[src/rtl/logic_unit_pkg.sv]
// Shared definitions for the logic-unit arbiter slice.
//   OP_* : 2-bit function select {sel_hi,sel_lo} of the bitwise logic unit.
//   state_t : arbiter FSM state encoding.
package logic_unit_pkg;

  localparam logic [1:0] OP_AND  = 2'b00;
  localparam logic [1:0] OP_NAND = 2'b01;
  localparam logic [1:0] OP_OR   = 2'b10;
  localparam logic [1:0] OP_NOR  = 2'b11;

  typedef enum logic [1:0] {
    ST_IDLE = 2'd0,
    ST_EXEC = 2'd1,
    ST_RESP = 2'd2
  } state_t;

endpackage

[src/rtl/logic_unit_4f.sv]
// Combinational 4-function bitwise logic unit.
// Ports:
//   op : function select (AND / NAND / OR / NOR)
//   a  : operand A, WIDTH bits
//   b  : operand B, WIDTH bits
//   y  : bitwise result, WIDTH bits
module logic_unit_4f
  import logic_unit_pkg::*;
#(
  parameter int WIDTH = 8
) (
  input  logic [1:0]       op,
  input  logic [WIDTH-1:0] a,
  input  logic [WIDTH-1:0] b,
  output logic [WIDTH-1:0] y
);

  always_comb begin
    case (op)
      OP_AND:  y = a & b;
      OP_NAND: y = ~(a & b);
      OP_OR:   y = a | b;
      default: y = ~(a | b);
    endcase
  end

endmodule

[src/rtl/logic_unit_arbiter.sv]
// Round-robin arbiter sharing one registered logic unit between N_REQ
// requesters. One operation is in flight at a time: accept -> execute -> respond.
// Ports:
//   clk, reset : clock, synchronous active-high reset
//   req_valid  : per-requester request valid
//   req_ready  : per-requester accept (one-hot or zero; only in IDLE)
//   req_op/a/b : per-requester op and operands, requester i in slice i
//   rsp_valid  : result available; rsp_ready : consumer accepts result
//   rsp_data   : result; rsp_id : index of the issuing requester
//   busy       : high whenever the FSM is not IDLE
//
// Handshakes: a transfer happens on a rising edge where valid & ready are both
// high. Once rsp_valid is raised, rsp_valid/rsp_data/rsp_id hold stable until
// the edge where rsp_ready is also high. Requesters may withdraw req_valid
// before being granted.
module logic_unit_arbiter
  import logic_unit_pkg::*;
#(
  parameter int WIDTH = 8,
  parameter int N_REQ = 2,
  parameter int ID_W  = $clog2(N_REQ)
) (
  input  logic                   clk,
  input  logic                   reset,
  input  logic [N_REQ-1:0]       req_valid,
  output logic [N_REQ-1:0]       req_ready,
  input  logic [2*N_REQ-1:0]     req_op,
  input  logic [WIDTH*N_REQ-1:0] req_a,
  input  logic [WIDTH*N_REQ-1:0] req_b,
  output logic                   rsp_valid,
  input  logic                   rsp_ready,
  output logic [WIDTH-1:0]       rsp_data,
  output logic [ID_W-1:0]        rsp_id,
  output logic                   busy
);

  state_t            state;
  logic [ID_W-1:0]   last_grant;
  logic [1:0]        cap_op;
  logic [WIDTH-1:0]  cap_a;
  logic [WIDTH-1:0]  cap_b;
  logic [ID_W-1:0]   cap_id;

  logic              grant_found;
  logic [ID_W-1:0]   grant_idx;
  logic [ID_W-1:0]   cand;
  logic [1:0]        sel_op;
  logic [WIDTH-1:0]  sel_a;
  logic [WIDTH-1:0]  sel_b;
  logic [WIDTH-1:0]  lu_y;

  // Round-robin search: first valid requester starting at last_grant+1.
  always_comb begin
    grant_found = 1'b0;
    grant_idx   = '0;
    cand        = '0;
    for (int k = 1; k <= N_REQ; k++) begin
      cand = ID_W'((int'(last_grant) + k) % N_REQ);
      if (!grant_found && req_valid[cand]) begin
        grant_found = 1'b1;
        grant_idx   = cand;
      end
    end
  end

  // Ready only in IDLE; reset forces it low even though state may still be
  // non-IDLE during the reset cycle.
  always_comb begin
    req_ready = '0;
    if (state == ST_IDLE && !reset && grant_found) begin
      req_ready[grant_idx] = 1'b1;
    end
  end

  // Select the winner's op and operands for capture.
  always_comb begin
    sel_op = '0;
    sel_a  = '0;
    sel_b  = '0;
    for (int i = 0; i < N_REQ; i++) begin
      if (ID_W'(i) == grant_idx) begin
        sel_op = req_op[2*i +: 2];
        sel_a  = req_a[WIDTH*i +: WIDTH];
        sel_b  = req_b[WIDTH*i +: WIDTH];
      end
    end
  end

  logic_unit_4f #(.WIDTH(WIDTH)) u_lu (
    .op (cap_op),
    .a  (cap_a),
    .b  (cap_b),
    .y  (lu_y)
  );

  always_ff @(posedge clk) begin
    if (reset) begin
      state      <= ST_IDLE;
      last_grant <= ID_W'(N_REQ - 1);
      cap_op     <= OP_AND;
      cap_a      <= '0;
      cap_b      <= '0;
      cap_id     <= '0;
      rsp_valid  <= 1'b0;
      rsp_data   <= '0;
      rsp_id     <= '0;
      busy       <= 1'b0;
    end else begin
      case (state)
        ST_IDLE: begin
          if (grant_found) begin
            // Transfer: operands are frozen here; later input changes are ignored.
            cap_op     <= sel_op;
            cap_a      <= sel_a;
            cap_b      <= sel_b;
            cap_id     <= grant_idx;
            last_grant <= grant_idx;
            busy       <= 1'b1;
            state      <= ST_EXEC;
          end
        end
        ST_EXEC: begin
          rsp_data  <= lu_y;
          rsp_id    <= cap_id;
          rsp_valid <= 1'b1;
          state     <= ST_RESP;
        end
        ST_RESP: begin
          // No new accept in this cycle; the next one comes from IDLE.
          if (rsp_ready) begin
            rsp_valid <= 1'b0;
            busy      <= 1'b0;
            state     <= ST_IDLE;
          end
        end
        default: begin
          rsp_valid <= 1'b0;
          busy      <= 1'b0;
          state     <= ST_IDLE;
        end
      endcase
    end
  end

endmodule

[config.mk]
export PLATFORM = ihp-sg13g2
export DESIGN_NAME = logic_unit_arbiter
export DESIGN_NICKNAME = d
export VERILOG_FILES = /design/src/rtl/logic_unit_pkg.sv /design/src/rtl/logic_unit_4f.sv /design/src/rtl/logic_unit_arbiter.sv
export SDC_FILE = /design/constraint.sdc
export NUM_CORES = 1
export LEC_CHECK = 0
export BUFFER_PORTS_ARGS = -buffer_cell sg13g2_buf_2
export CAP_MARGIN = 20
export CORE_MARGIN = 25
export CORE_UTILIZATION = 40
export CTS_CLUSTER_SIZE = 7
export DETAILED_ROUTE_END_ITERATION = 6
export GPL_TIMING_DRIVEN = 0
export PLACE_DENSITY = 0.62
export SYNTH_ARGS = -nofsm -noshare
export SYNTH_HDL_FRONTEND = slang
export SYNTH_SLANG_ARGS = --single-unit
[constraint.sdc]
create_clock -name clk -period 2.5 [get_ports clk]
set_input_delay 0.125 -clock clk [delete_from_list [all_inputs] [get_ports clk]]
set_output_delay 0.125 -clock clk [all_outputs]
set_load 0.01 [all_outputs]
### Yosys cells after proc, flatten, opt, wreduce, memory -nomap -nowiden

Index checks and enable logic that the tools add are counted.

| word-level totals | value |
|---|---|
| register bits after elaboration | 33 |
| bits of input ports | 41 |
| output and inout port bits | 13 |

| cells by class | value |
|---|---|
| add/subtract/negate cells | 2 |
| magnitude comparators | 4 |
| eq/ne operators | 6 |
| muxes and demuxes | 22 |
| bitwise operators | 6 |
| reduce and logical (&&, ||, !) cells | 12 |

Operators with widths:

| operator | count |
|---|---|
| one-hot mux 8 bit (3 select lines) | 1 |
| 2-to-1 mux 8 bit | 2 |
| inverter 8 bit | 2 |
| 2-to-1 mux 1 bit | 11 |
| bitwise AND 8 bit | 1 |
| 2-to-1 mux 2 bit | 4 |
| bitwise OR 8 bit | 1 |
| less-than comparator 1 x 2 -> 1 bit, second input constant | 3 |
| one-hot mux 1 bit (3 select lines) | 2 |
| one-hot mux 2 bit (3 select lines) | 1 |
| AND reduction 2 bit | 3 |
| equality test 2 x 1 -> 1 bit, second input constant | 2 |
| equality test 2 bit, second input constant | 2 |
| logical AND 1 bit | 4 |
| logical NOT 2 bit | 2 |
| != test 2 bit, second input constant | 2 |
| AND reduction 3 bit | 1 |
| adder 1 bit, second input constant | 2 |
| logical NOT 1 bit | 2 |
| inverter 1 bit | 2 |
| demux 1 bit (select 1 bit) | 1 |
| greater-or-equal comparator 1 bit, second input constant | 1 |

### Logic depth before layout (Yosys ltp)

Gate-level depths: netlist of run 1.

| logic depth | value |
|---|---|
| word-level depth | 12 |
| depth in mapped cells | 6 |
| gate-level depth less buffers | 4 |

### Modules after synthesis

Synthesis of run 1 repeated with hierarchy kept, for this count alone.

| unflattened totals | value |
|---|---|
| cells, all modules | 225 |
| area, all modules | 3,659.6 µm² |

By module, submodules not included:

| module | times used | cells each | area each (µm²) |
|---|---|---|---|
| logic_unit_arbiter | 1 | 200 | 3,360.3 |
| logic_unit_4f | 1 | 25 | 299.4 |

### Worst setup path after synthesis of run 1

Ideal clock, no wire load.

| timing path | value |
|---|---|
| path kind | register -> output |
| start | register last_grant |
| end | output req_ready[0] |
| arrival time | 0.695 ns |
| data required time | 2.375 ns |
| slack | 1.680 ns |
| stages on the path, launching flop included | 6 |
| cell sequence | dfrbpq_1 > nand2_2 > and2_1 > buf_4 > buf_8 > nor3_1 |

| between the ends | value |
|---|---|
| cells in the longest elaborated chain, start to end | 12 |
| elaborated cells on any way between the ends | 19 |
| those cells by class | add/sub (2); order compare (2); mux (11); reduce/logical (4) |

RTL lines:

| what | RTL line | RTL |
|---|---|---|
| start, declared | logic_unit_arbiter.sv:38 | `logic [ID_W-1:0] last_grant;` |
| start signal, assigned | logic_unit_arbiter.sv:99 | `last_grant <= ID_W'(N_REQ - 1);` |
| start signal, assigned | logic_unit_arbiter.sv:117 | `last_grant <= grant_idx;` |
| adder 1 bit | logic_unit_arbiter.sv:58 | `cand = ID_W'((int'(last_grant) + k) % N_REQ);` |
| 2-to-1 mux 1 bit (not written as such) (2 in a row) | logic_unit_arbiter.sv:59 | `if (!grant_found && req_valid[cand]) begin` |
| 2-to-1 mux 1 bit | logic_unit_arbiter.sv:59 |  |
| logical NOT 1 bit | logic_unit_arbiter.sv:59 |  |
| logical AND 1 bit | logic_unit_arbiter.sv:59 |  |
| 2-to-1 mux 1 bit | logic_unit_arbiter.sv:59 |  |
| less-than comparator 1 x 2 -> 1 bit (not written as such) or greater-or-equal comparator 1 bit (tied branches) | logic_unit_arbiter.sv:71 | `req_ready[grant_idx] = 1'b1;` |
| logical AND 1 bit (not written as such) | logic_unit_arbiter.sv:71 |  |
| 2-to-1 mux 1 bit (not written as such) | logic_unit_arbiter.sv:71 |  |
| demux 1 bit (select 1 bit) | logic_unit_arbiter.sv:71 |  |
| 2-to-1 mux 2 bit * | logic_unit_arbiter.sv:70 | `if (state == ST_IDLE && !reset && grant_found) begin` |
| end, declared | logic_unit_arbiter.sv:26 | `output logic [N_REQ-1:0] req_ready,` |

Every way passes the cells marked *; elsewhere a longest branch is shown, timed or not. The select of a mux whose other input is x is not followed.

### Worst setup path after layout of run 1

| timing path | value |
|---|---|
| start | register last_grant |
| end | output req_ready[1] |

The elaborated chain is that of the path after synthesis.

==> impl_results.md, run 1 <==
- Status: finished, final reports clean
- Final min period: 1.543 ns
- Initial antenna violation count: 0
- Final setup TNS: 0 ns
- Post-Route WL: 7917 um
- Post-CTS Setup Repair Bufs: 0
- Clock net sink count: 33
- Core area: 7845 um^2
- Ant. Diodes: 0
- Commonest cells after routing, fill and taps aside: 61 x buf_2, 54 x o21ai_1, 33 x dfrbpq_1, 33 x tiehi, 30 x a21oi_1
- RePlAce Congestion: 0.4975
- Netlist cell types: 24
- Die outline height: 140.9 um
- Final Cycle Share: 0.6170
- Peak supply drop: 0.002778 V
- Cts hold-fix bufs: 0
- Via count: 1665
- Final #Nets: 344
- First-pass GRT wire length: 11870 um
- Commonest non-fill, non-tap cell in the layout: buf_2
- RSZ-0062 raised after global routing: no
- Layout area overhead: 30.39%
- Critical path arrival: 1.42 ns
- Max-fanout violation count: 0
- Syn. warnings: 1
- Iter 0 DRT Violations: 58
- Share of layout cells above drive strength 1: 0.2630
- Pwr per Cell Area: 305.7 nW/um^2
- I/O pin count: 54
- Fmax: 648.3 MHz
- Synth area leaders: dfrbpq_1 49%, o21ai_1 15%, a21oi_1 8.2%
- CTS tree: done
- Starting Density: 0.4216
- Skew-Pair Late Insertion Delay: 0.23 ns
- Critical path startpoint: last_grant
- Port buffer count: 53
- DP HPWL: 6393 um
- DR pass1 iterations: 4
- Maximum number of pins on one net before global-route repair: 9
- CP Data Required Time: 2.38 ns
- Crit. End Element: output pin
- Area leader, netlist: dfrbpq_1
- Hold Crit Class: in2reg
- Post-synthesis cell area: 3308 um^2
- Syn Area/Cell: 17.41 um^2
- Clk pin slew, worst setup/hold paths: 0.04 ns
- Post-cts resize count: 0
- Sequential area share after synthesis: 0.4888
- Reg-to-Reg Start: state[1]
- CP Max Fanout: 8
- Avg WL per Cell: 25.70 um
- CTS buffer count: 9
- GRT Residual Overflow: 0
- Leakage: 240.3 nW
- Share of the synthesized area in the top cell type: 0.4888
- MaxCap Viol Count: 0
- Max Root-Sink Buffers: 2
- Fillers: 466
- Final-report max-slew violation count: 0
- WS Path Type: reg2out
- Synthesized flop and latch total: 33
- Synth Instances: 190
- CTS root buf: buf_4
- Tap Count: 0
- # DRC: 0
- H-tree depth: 3
- Hold WS: 0.06311 ns
- Hold Fails Final Rpt: 0
- ANT nets after route: 0
- Startpoint Class: register
- Final Setup Violations: 0
- DIE AREA: 19860 um^2
- Overall routing resource usage: 0.05715
- Clock skew: 0.005936 ns
- Row cnt: 23
- DIE WIDTH: 140.9 um
- Worst hold start: reset
- Via/cell ratio: 5.406
- Slew @ Worst Pin: 0.3138 ns
- Slew HR: 0.8749
- Vias in the first global route: 1806
[state kept, by name, indices dropped and copies added, names as in the netlist]
| signal | count |
|---|---|
| busy | 1 |
| cap_a | 8 |
| cap_b | 8 |
| cap_id | 1 |
| cap_op | 2 |
| last_grant | 1 |
| rsp_data | 8 |
| rsp_id | 1 |
| rsp_valid | 1 |
| state | 2 |
[critical path, cell delays in order (launching register included)]
cell      delay, ns
dfrbpq_1       0.19
nand2_2        0.06
buf_1          0.19
and2_1         0.14
buf_4          0.10
buf_8          0.08
buf_1          0.19
and3_1         0.17
buf_2          0.08
[routing by layer]
| layer | up-vias | global-route usage | wire length [um] |
|---|---|---|---|
| Metal5 | - | 0 | 0 |
| Metal4 | 0 | 0.002110 | 141 |
| Metal3 | 16 | 0.09721 | 3776 |
| Metal2 | 747 | 0.1334 | 3999 |
| Metal1 | 902 | - | - |
[cell type report]
cell class                      instances  area [um^2]  share of cell area
Clock buffer                            9        130.6             0.03029
Timing Repair Buffer                   70        604.2              0.1401
Sequential cell                        33         1617              0.3748
Inverter                                1        5.443            0.001262
Buffer                                 17        284.9             0.06605
Clock inverter                          7        38.10            0.008835
Tie cell                               33        239.5             0.05553
Multi-Input combinational cell        138         1393              0.3231
[cell usage after synthesis (all sizes together)]
library cell and instances:
buf 17, nor2 7, inv 1, and3 2
nand2 2, nand2b 3, nor2b 3, a21oi 30
and2 1, nor3 1, a22oi 1, o21ai 54
xor2 8, dfrbpq 33, tiehi 1, nand3b 18
a21o 8
[through the flow]
stage,power (mW),setup slack (ns),util,instance area (um^2),instances
global placement,1.032,1.535,0.5125,4021,275
detailed placement,1.049,1.056,0.5282,4144,292
global route,1.383,0.8354,0.5497,4313,308
CTS,1.328,0.9416,0.5497,4313,308
floorplan,0.9618,1.680,-,3540,222
finish,1.318,0.9574,0.5497,4313,308
[report_power, final]
part | switching, mW | internal (mW)
Combinational | 0.119 | 0.117
Clock | 0.136 | 0.140
Sequential | 0.0228 | 0.783
Total | 0.278 | 1.04
[logic make-up after synthesis]
logic type | synth area share
xor gates and xnor gates | 0.03511
and+or+nand+nor | 0.1218
other | 0.002194
DFF | 0.4888
buffers and inverters | 0.08777
AOI/OAI and AO/OA | 0.2644
[final timing paths]
path	slack (ns)	endpoint	cells past startpoint
max	0.96	req_ready[1]	8
min	0.06	busy	2
max reg2reg	1.04	cap_b[1]	8
min reg2reg	0.31	rsp_id	2
No activity file was read; power rests on OpenSTA's default activity.
==> run 2, diff against run 1 <==
--- a/config.mk
+++ b/config.mk
@@ -12,7 +12,7 @@
 export CTS_CLUSTER_SIZE = 7
 export DETAILED_ROUTE_END_ITERATION = 6
 export GPL_TIMING_DRIVEN = 0
-export PLACE_DENSITY = 0.62
+export PLACE_DENSITY = 0.64
 export SYNTH_ARGS = -nofsm -noshare
 export SYNTH_HDL_FRONTEND = slang
 export SYNTH_SLANG_ARGS = --single-unit
==> constraint.sdc (replaced) <==
create_clock -name clk -period 1.4 [get_ports clk]
set_input_delay 0.07 -clock clk [delete_from_list [all_inputs] [get_ports clk]]
set_output_delay 0.07 -clock clk [all_outputs]
set_load 0.01 [all_outputs]
==> run 2 against run 1 <==
Sequential cell count did not move; clock skew about the same; critical path depth unchanged; utilization is 0.69 points higher; die area is the same; total power is 78% higher; final cell count up 0.65%; clock power grew 75%; first-iteration DRC count is 48% higher.
==> impl_results.md, run 2 (synthesis results as in run 1) <==
- CP Data Required Time: 1.49 ns (-0.89 ns)
- Fmax: 784.3 MHz
- Worst hold start: reset
- CTS root buf: buf_4
- Vias in the first global route: 1708 (-5.4%)
- Clock skew: 0.006278 ns (+0.0003412 ns)
- Slew @ Worst Pin: 0.2207 ns (-0.09306 ns)
- Layout area overhead: 32.04%
- Port buffer count: 53 (unchanged)
- MaxCap Viol Count: 0 (unchanged)
- Peak supply drop: 0.004144 V (+49%)
- Maximum number of pins on one net before global-route repair: 9 (unchanged)
- Share of layout cells above drive strength 1: 0.2806 (+0.01766)
- Commonest non-fill, non-tap cell in the layout: buf_2
- DIE WIDTH: 140.9 um (unchanged)
- Pwr per Cell Area: 538.4 nW/um^2 (+76%)
- Ant. Diodes: 0 (unchanged)
- Skew-Pair Late Insertion Delay: 0.22 ns (about the same)
- Startpoint Class: register
- First-pass GRT wire length: 11500 um (-3.1%)
- CP max stage cell: dfrbpq_1
- Leakage: 237.1 nW (-1.3%)
- Reg-to-Reg Start: state[1]
- CP peak stage delay: 0.21 ns (+0.02 ns)
- Clk pin slew, worst setup/hold paths: 0.04 ns (about the same)
- Final Setup Violations: 0 (unchanged)
- RePlAce Congestion: 0.5064 (+1.8%)
- H-tree depth: 3 (unchanged)
- WS Path Type: reg2reg
- Cell chain of the critical path: nor2_2 > nor2b_2 > buf_8 > buf_2 > buf_16 > buf_2 > o21ai_1 > a21oi_1
- I/O pin count: 54 (unchanged)
- Slew HR: 0.9120 (+0.03711)
- Avg WL per Cell: 25.28 um (-1.6%)
- Dpl cell area: 4144 um^2 (unchanged)
- Max Root-Sink Buffers: 2 (unchanged)
- # DRC: 0 (unchanged)
- Worst Path Buf+Inv: 4 (-1)
- DR pass1 iterations: 4 (unchanged)
- Starting Density: 0.4216 (unchanged)
- Post-Place Setup Slack: -0.04514 ns (-1.101 ns)
- Status: finished, final reports clean
- Max-fanout violation count: 0 (unchanged)
- Iter 0 DRT Violations: 86 (+48%)
- Final-report max-slew violation count: 0 (unchanged)
- Overall routing resource usage: 0.05536 (-0.001784)
- Via count: 1648 (-1.0%)
- Row cnt: 23 (unchanged)
- Initial antenna violation count: 0 (unchanged)
- Final worst slack: 0.1250 ns (-0.8325 ns)
- Final min period: 1.275 ns
- Critical path startpoint: state[1]
- CTS buffer count: 9 (unchanged)
- Final instance area: 4367 um^2 (+1.3%)
- Commonest cells after routing, fill and taps aside: 65 x buf_2, 54 x o21ai_1, 33 x dfrbpq_1, 33 x tiehi, 30 x a21oi_1
- Hold Fails Final Rpt: 0 (unchanged)
- Final Cycle Share: 0.9107
- Die outline height: 140.9 um (unchanged)
- GRT Residual Overflow: 0 (unchanged)
- Crit-path most repeated cell: buf_2
- DP HPWL: 6245 um (-2.3%)
- CP Max Fanout: 8 (unchanged)
- DIE AREA: 19860 um^2 (unchanged)
- Hold Crit Class: in2reg
- ANT nets after route: 0 (unchanged)
- CTS tree: done
- CP delay by family, top: buffers and inverters
- Critical path arrival: 1.37 ns (-0.05 ns)
- RSZ-0062 raised after global routing: no
- Post-Route WL: 7838 um (-1.0%)
- Clock net sink count: 33 (unchanged)
- Fillers: 472 (+1.3%)
- Final #Nets: 346 (+0.58%)
- Largest regs: cap_a: 8 flops, cap_b: 8 flops, rsp_data: 8 flops
- Via/cell ratio: 5.316 (-1.7%)
- Tap Count: 0 (unchanged)
- Pwr Total: 2.352 mW (+78%)
- Core area: 7845 um^2 (unchanged)
- Crit. End Element: register
run 2: routing by layer:
metal | part of all wire | global-route usage | vias to the layer above | wire length [um]
Metal5 | 0 | 0 | - | 0
Metal4 | 0.013 | 0 | 0 | 102
Metal3 | 0.45 | 0.08772 | 21 | 3519
Metal2 | 0.54 | 0.1397 | 717 | 4216
Metal1 | - | - | 910 | -
run 2: final cells by class:
| cell class | count | area, um^2 | share of cell area |
|---|---|---|---|
| sequential | 33 | 1617 | 0.3702 |
| multi-input combinational | 138 | 1393 | 0.3191 |
| timing repair buffer | 72 | 658.6 | 0.1508 |
| buffer | 17 | 284.9 | 0.06523 |
| tie | 33 | 239.5 | 0.05484 |
| clock buffer | 9 | 130.6 | 0.02991 |
| clock inverter | 7 | 38.10 | 0.008725 |
| inverter | 1 | 5.443 | 0.001246 |
run 2: timing repair:
item                                    in CTS  in global routing
endpoints found under the setup margin      15                 12
setup buffers                                0                  0
hold buffers                                 0                  2
resized for setup                            3                  5
hold endpoints to repair                     0                  1
run 2: power by group:
| group | switching (mW) | internal, mW | total, mW |
|---|---|---|---|
| Clock | 0.236 | 0.250 | 0.486 |
| Sequential | 0.0401 | 1.40 | 1.44 |
| Combinational | 0.210 | 0.217 | 0.426 |
run 2: through the flow:
| step | instances | TNS (ns) | utilization | hold slack [ns] |
|---|---|---|---|---|
| after floorplan | 222 | 0 | - | 0.1227 |
| after global placement | 275 | 0 | 0.5125 | 0.2433 |
| after detailed placement | 292 | -0.1615 | 0.5282 | 0.2425 |
| after CTS | 308 | 0 | 0.5504 | 0.001611 |
| after global routing | 310 | 0 | 0.5567 | 0.002432 |
| final | 310 | 0 | 0.5567 | 0.01345 |
run 2: final timing paths:
| check | endpoint | cells past startpoint | slack (ns) |
|---|---|---|---|
| max | cap_b[3] | 8 | 0.12 |
| max reg2reg | cap_b[3] | 8 | 0.12 |
| min | rsp_id | 2 | 0.01 |
| min reg2reg | rsp_id | 2 | 0.30 |
==> run 3, diff against run 2 <==
==> constraint.sdc (replaced) <==
create_clock -name clk -period 1.1 [get_ports clk]
set_input_delay 0.055 -clock clk [delete_from_list [all_inputs] [get_ports clk]]
set_output_delay 0.055 -clock clk [all_outputs]
set_load 0.01 [all_outputs]
==> run 3 against run 2 <==
Design area grew 4.3%; routed wire length rose by 2.7%; sequential cell count unchanged; critical path depth down 1; die area unchanged; global-route usage is 0.092 points higher; combinational power is 40% higher.
==> impl_results.md, run 3 (synthesis results as in run 1) <==
- Maximum number of pins on one net before global-route repair: 9 (unchanged)
- Core area: 7845 um^2 (unchanged)
- Reg-to-Reg Start: state[1]
- Worst Hold Path Cells: 3 (+1)
- Tap Count: 0 (unchanged)
- Row cnt: 23 (unchanged)
- Max-fanout violation count: 0 (unchanged)
- Final #Nets: 358 (+3.5%)
- CTS root buf: buf_4
- Layout area overhead: 37.74%
- CP Data Required Time: 1.04 ns (-0.45 ns)
- Wire length on Metal4: 109 um (+6.9%)
- Commonest cells after routing, fill and taps aside: 68 x buf_2, 54 x o21ai_1, 33 x tiehi
- Iter 0 DRT Violations: 114 (+33%)
- Worst hold start: req_b[5]
- Via count: 1717 (+4.2%)
- Port buffer count: 53 (unchanged)
- Critical path arrival: 1.00 ns (-0.37 ns)
- Startpoint Class: register
- MaxCap Viol Count: 0 (unchanged)
- Die outline height: 140.9 um (unchanged)
- Overall routing resource usage: 0.05628 (+0.0009176)
- Post-Route WL: 8048 um (+2.7%)
- WS Path Type: reg2out
- Avg WL per Cell: 24.99 um (-1.1%)
- WHS Endpoint: cap_b[5]
- Via/cell ratio: 5.332 (+0.30%)
- WL Metal2: 4320 um (+2.5%)
- RSZ-0062 raised after global routing: yes
- DR pass1 iterations: 4 (unchanged)
- CP Max Fanout: 6 (-2)
- Final Cycle Share: 0.9574
- Slew HR: 0.9109 (-0.001035)
- Starting Density: 0.4216 (unchanged)
- DP HPWL: 6245 um (unchanged)
- Vias in the first global route: 1748 (+2.3%)
- Final Setup Violations: 0 (unchanged)
- CTS buffer count: 9 (unchanged)
- Final Core Density: 0.5807 (+0.02405)
- Slew @ Worst Pin: 0.2233 ns (+0.002596 ns)
- Ant. Diodes: 0 (unchanged)
- Status: finished, final reports clean
- R2R setup slack: 0.08 ns (-0.04 ns)
- I/O pin count: 54 (unchanged)
- ANT nets after route: 0 (unchanged)
- Metal3 wire len: 3618 um (+2.8%)
- Leakage: 230.4 nW (-2.8%)
- Max Root-Sink Buffers: 2 (unchanged)
- Final min period: 1.053 ns
- First-pass GRT wire length: 11770 um (+2.4%)
- RePlAce Congestion: 0.5064 (unchanged)
- Clock skew: 0.007219 ns (+0.0009414 ns)
- Fmax: 949.6 MHz
- Hold Fails Final Rpt: 0 (unchanged)
- Reg2Reg Depth: 8 (unchanged)
- Skew-Pair Late Insertion Delay: 0.23 ns (about the same)
- Crit. End Element: output pin
- CTS tree: done
- Clk pin slew, worst setup/hold paths: 0.04 ns (about the same)
- Largest regs: cap_a: 8 flops, cap_b: 8 flops, rsp_data: 8 flops
- DIE AREA: 19860 um^2 (unchanged)
- DIE WIDTH: 140.9 um (unchanged)
- Share of layout cells above drive strength 1: 0.3075 (+0.02681)
- Hold Crit Class: in2reg
- GRT Residual Overflow: 0 (unchanged)
- # DRC: 0 (unchanged)
- FF-to-FF End: rsp_id
- Final-report max-slew violation count: 0 (unchanged)
- Fillers: 459 (-2.8%)
- Pwr per Cell Area: 669.8 nW/um^2 (+24%)
- Initial antenna violation count: 0 (unchanged)
- Pwr Total: 3.051 mW (+30%)
- H-tree depth: 3 (unchanged)
- Commonest non-fill, non-tap cell in the layout: buf_2
- Clock net sink count: 33 (unchanged)
- Peak supply drop: 0.005409 V (+31%)
==> run 3: how the worst max path moves through the flow <==
stage | slack, ns | to | start
floorplan | 0.29 | cap_op[0] | state[1]
global placement | 0.13 | cap_a[4] | last_grant
detailed placement | -0.35 | cap_b[3] | state[1]
CTS | 0.003 | req_ready[0] | last_grant
global route | -0.03 | req_ready[0] | last_grant
finish | 0.05 | req_ready[0] | last_grant
==> run 3: where the power goes <==
part | internal [mW] | total (mW) | switching [mW]
logic | 0.317 | 0.598 | 0.281
clock network | 0.318 | 0.620 | 0.301
registers | 1.78 | 1.83 | 0.0505
total | 2.42 | 3.05 | 0.632
==> run 3: repair_timing <==
item / in CTS / in global routing
hold buffers: 2 / 0
setup buffers: 5 / 8
endpoints found under the hold margin: 3 / 0
pin swaps: 3 / 5
endpoints found under the setup margin: 29 / 14
resized for setup: 20 / 8
==> run 3: stage by stage <==
stage	setup TNS (ns)	cell area (um^2)	std cells	worst slack (ns)	hold slack, ns
finish	0	4556	322	0.04690	0.05915
CTS	0	4445	314	0.003181	0.05206
global placement	0	4021	275	0.1314	0.2283
global route	-0.04753	4556	322	-0.03112	0.04113
floorplan	0	3540	222	0.2870	0.1077
detailed placement	-5.221	4144	292	-0.3451	0.2275
==> run 3: critical path, cell delays in order, from the launching register on <==
cell and delay, ns:
dfrbpq_2 0.20, nand2_2 0.06, buf_8 0.08, and2_2 0.10, buf_8 0.08, buf_16 0.07, nor3_2 0.07, buf_2 0.11
==> run 3: metal layers <==
layer	share of wire	global-route usage	vias to the layer above
Metal2	0.54	0.1416	755
Metal1	-	-	933
Metal5	0	0	-
Metal3	0.45	0.08951	29
Metal4	0.014	0	0
==> run 3: cell type report <==
type,instances,area [um^2],share of cell area
plain buffers,16,270.3,0.05934
flip-flops and latches,33,1622,0.3560
multi-input cells,138,1412,0.3098
clock inverters,7,38.10,0.008363
inverters,1,5.443,0.001195
clock buffers,9,130.6,0.02867
tie cells,33,239.5,0.05257
repair buffers,85,838.3,0.1840
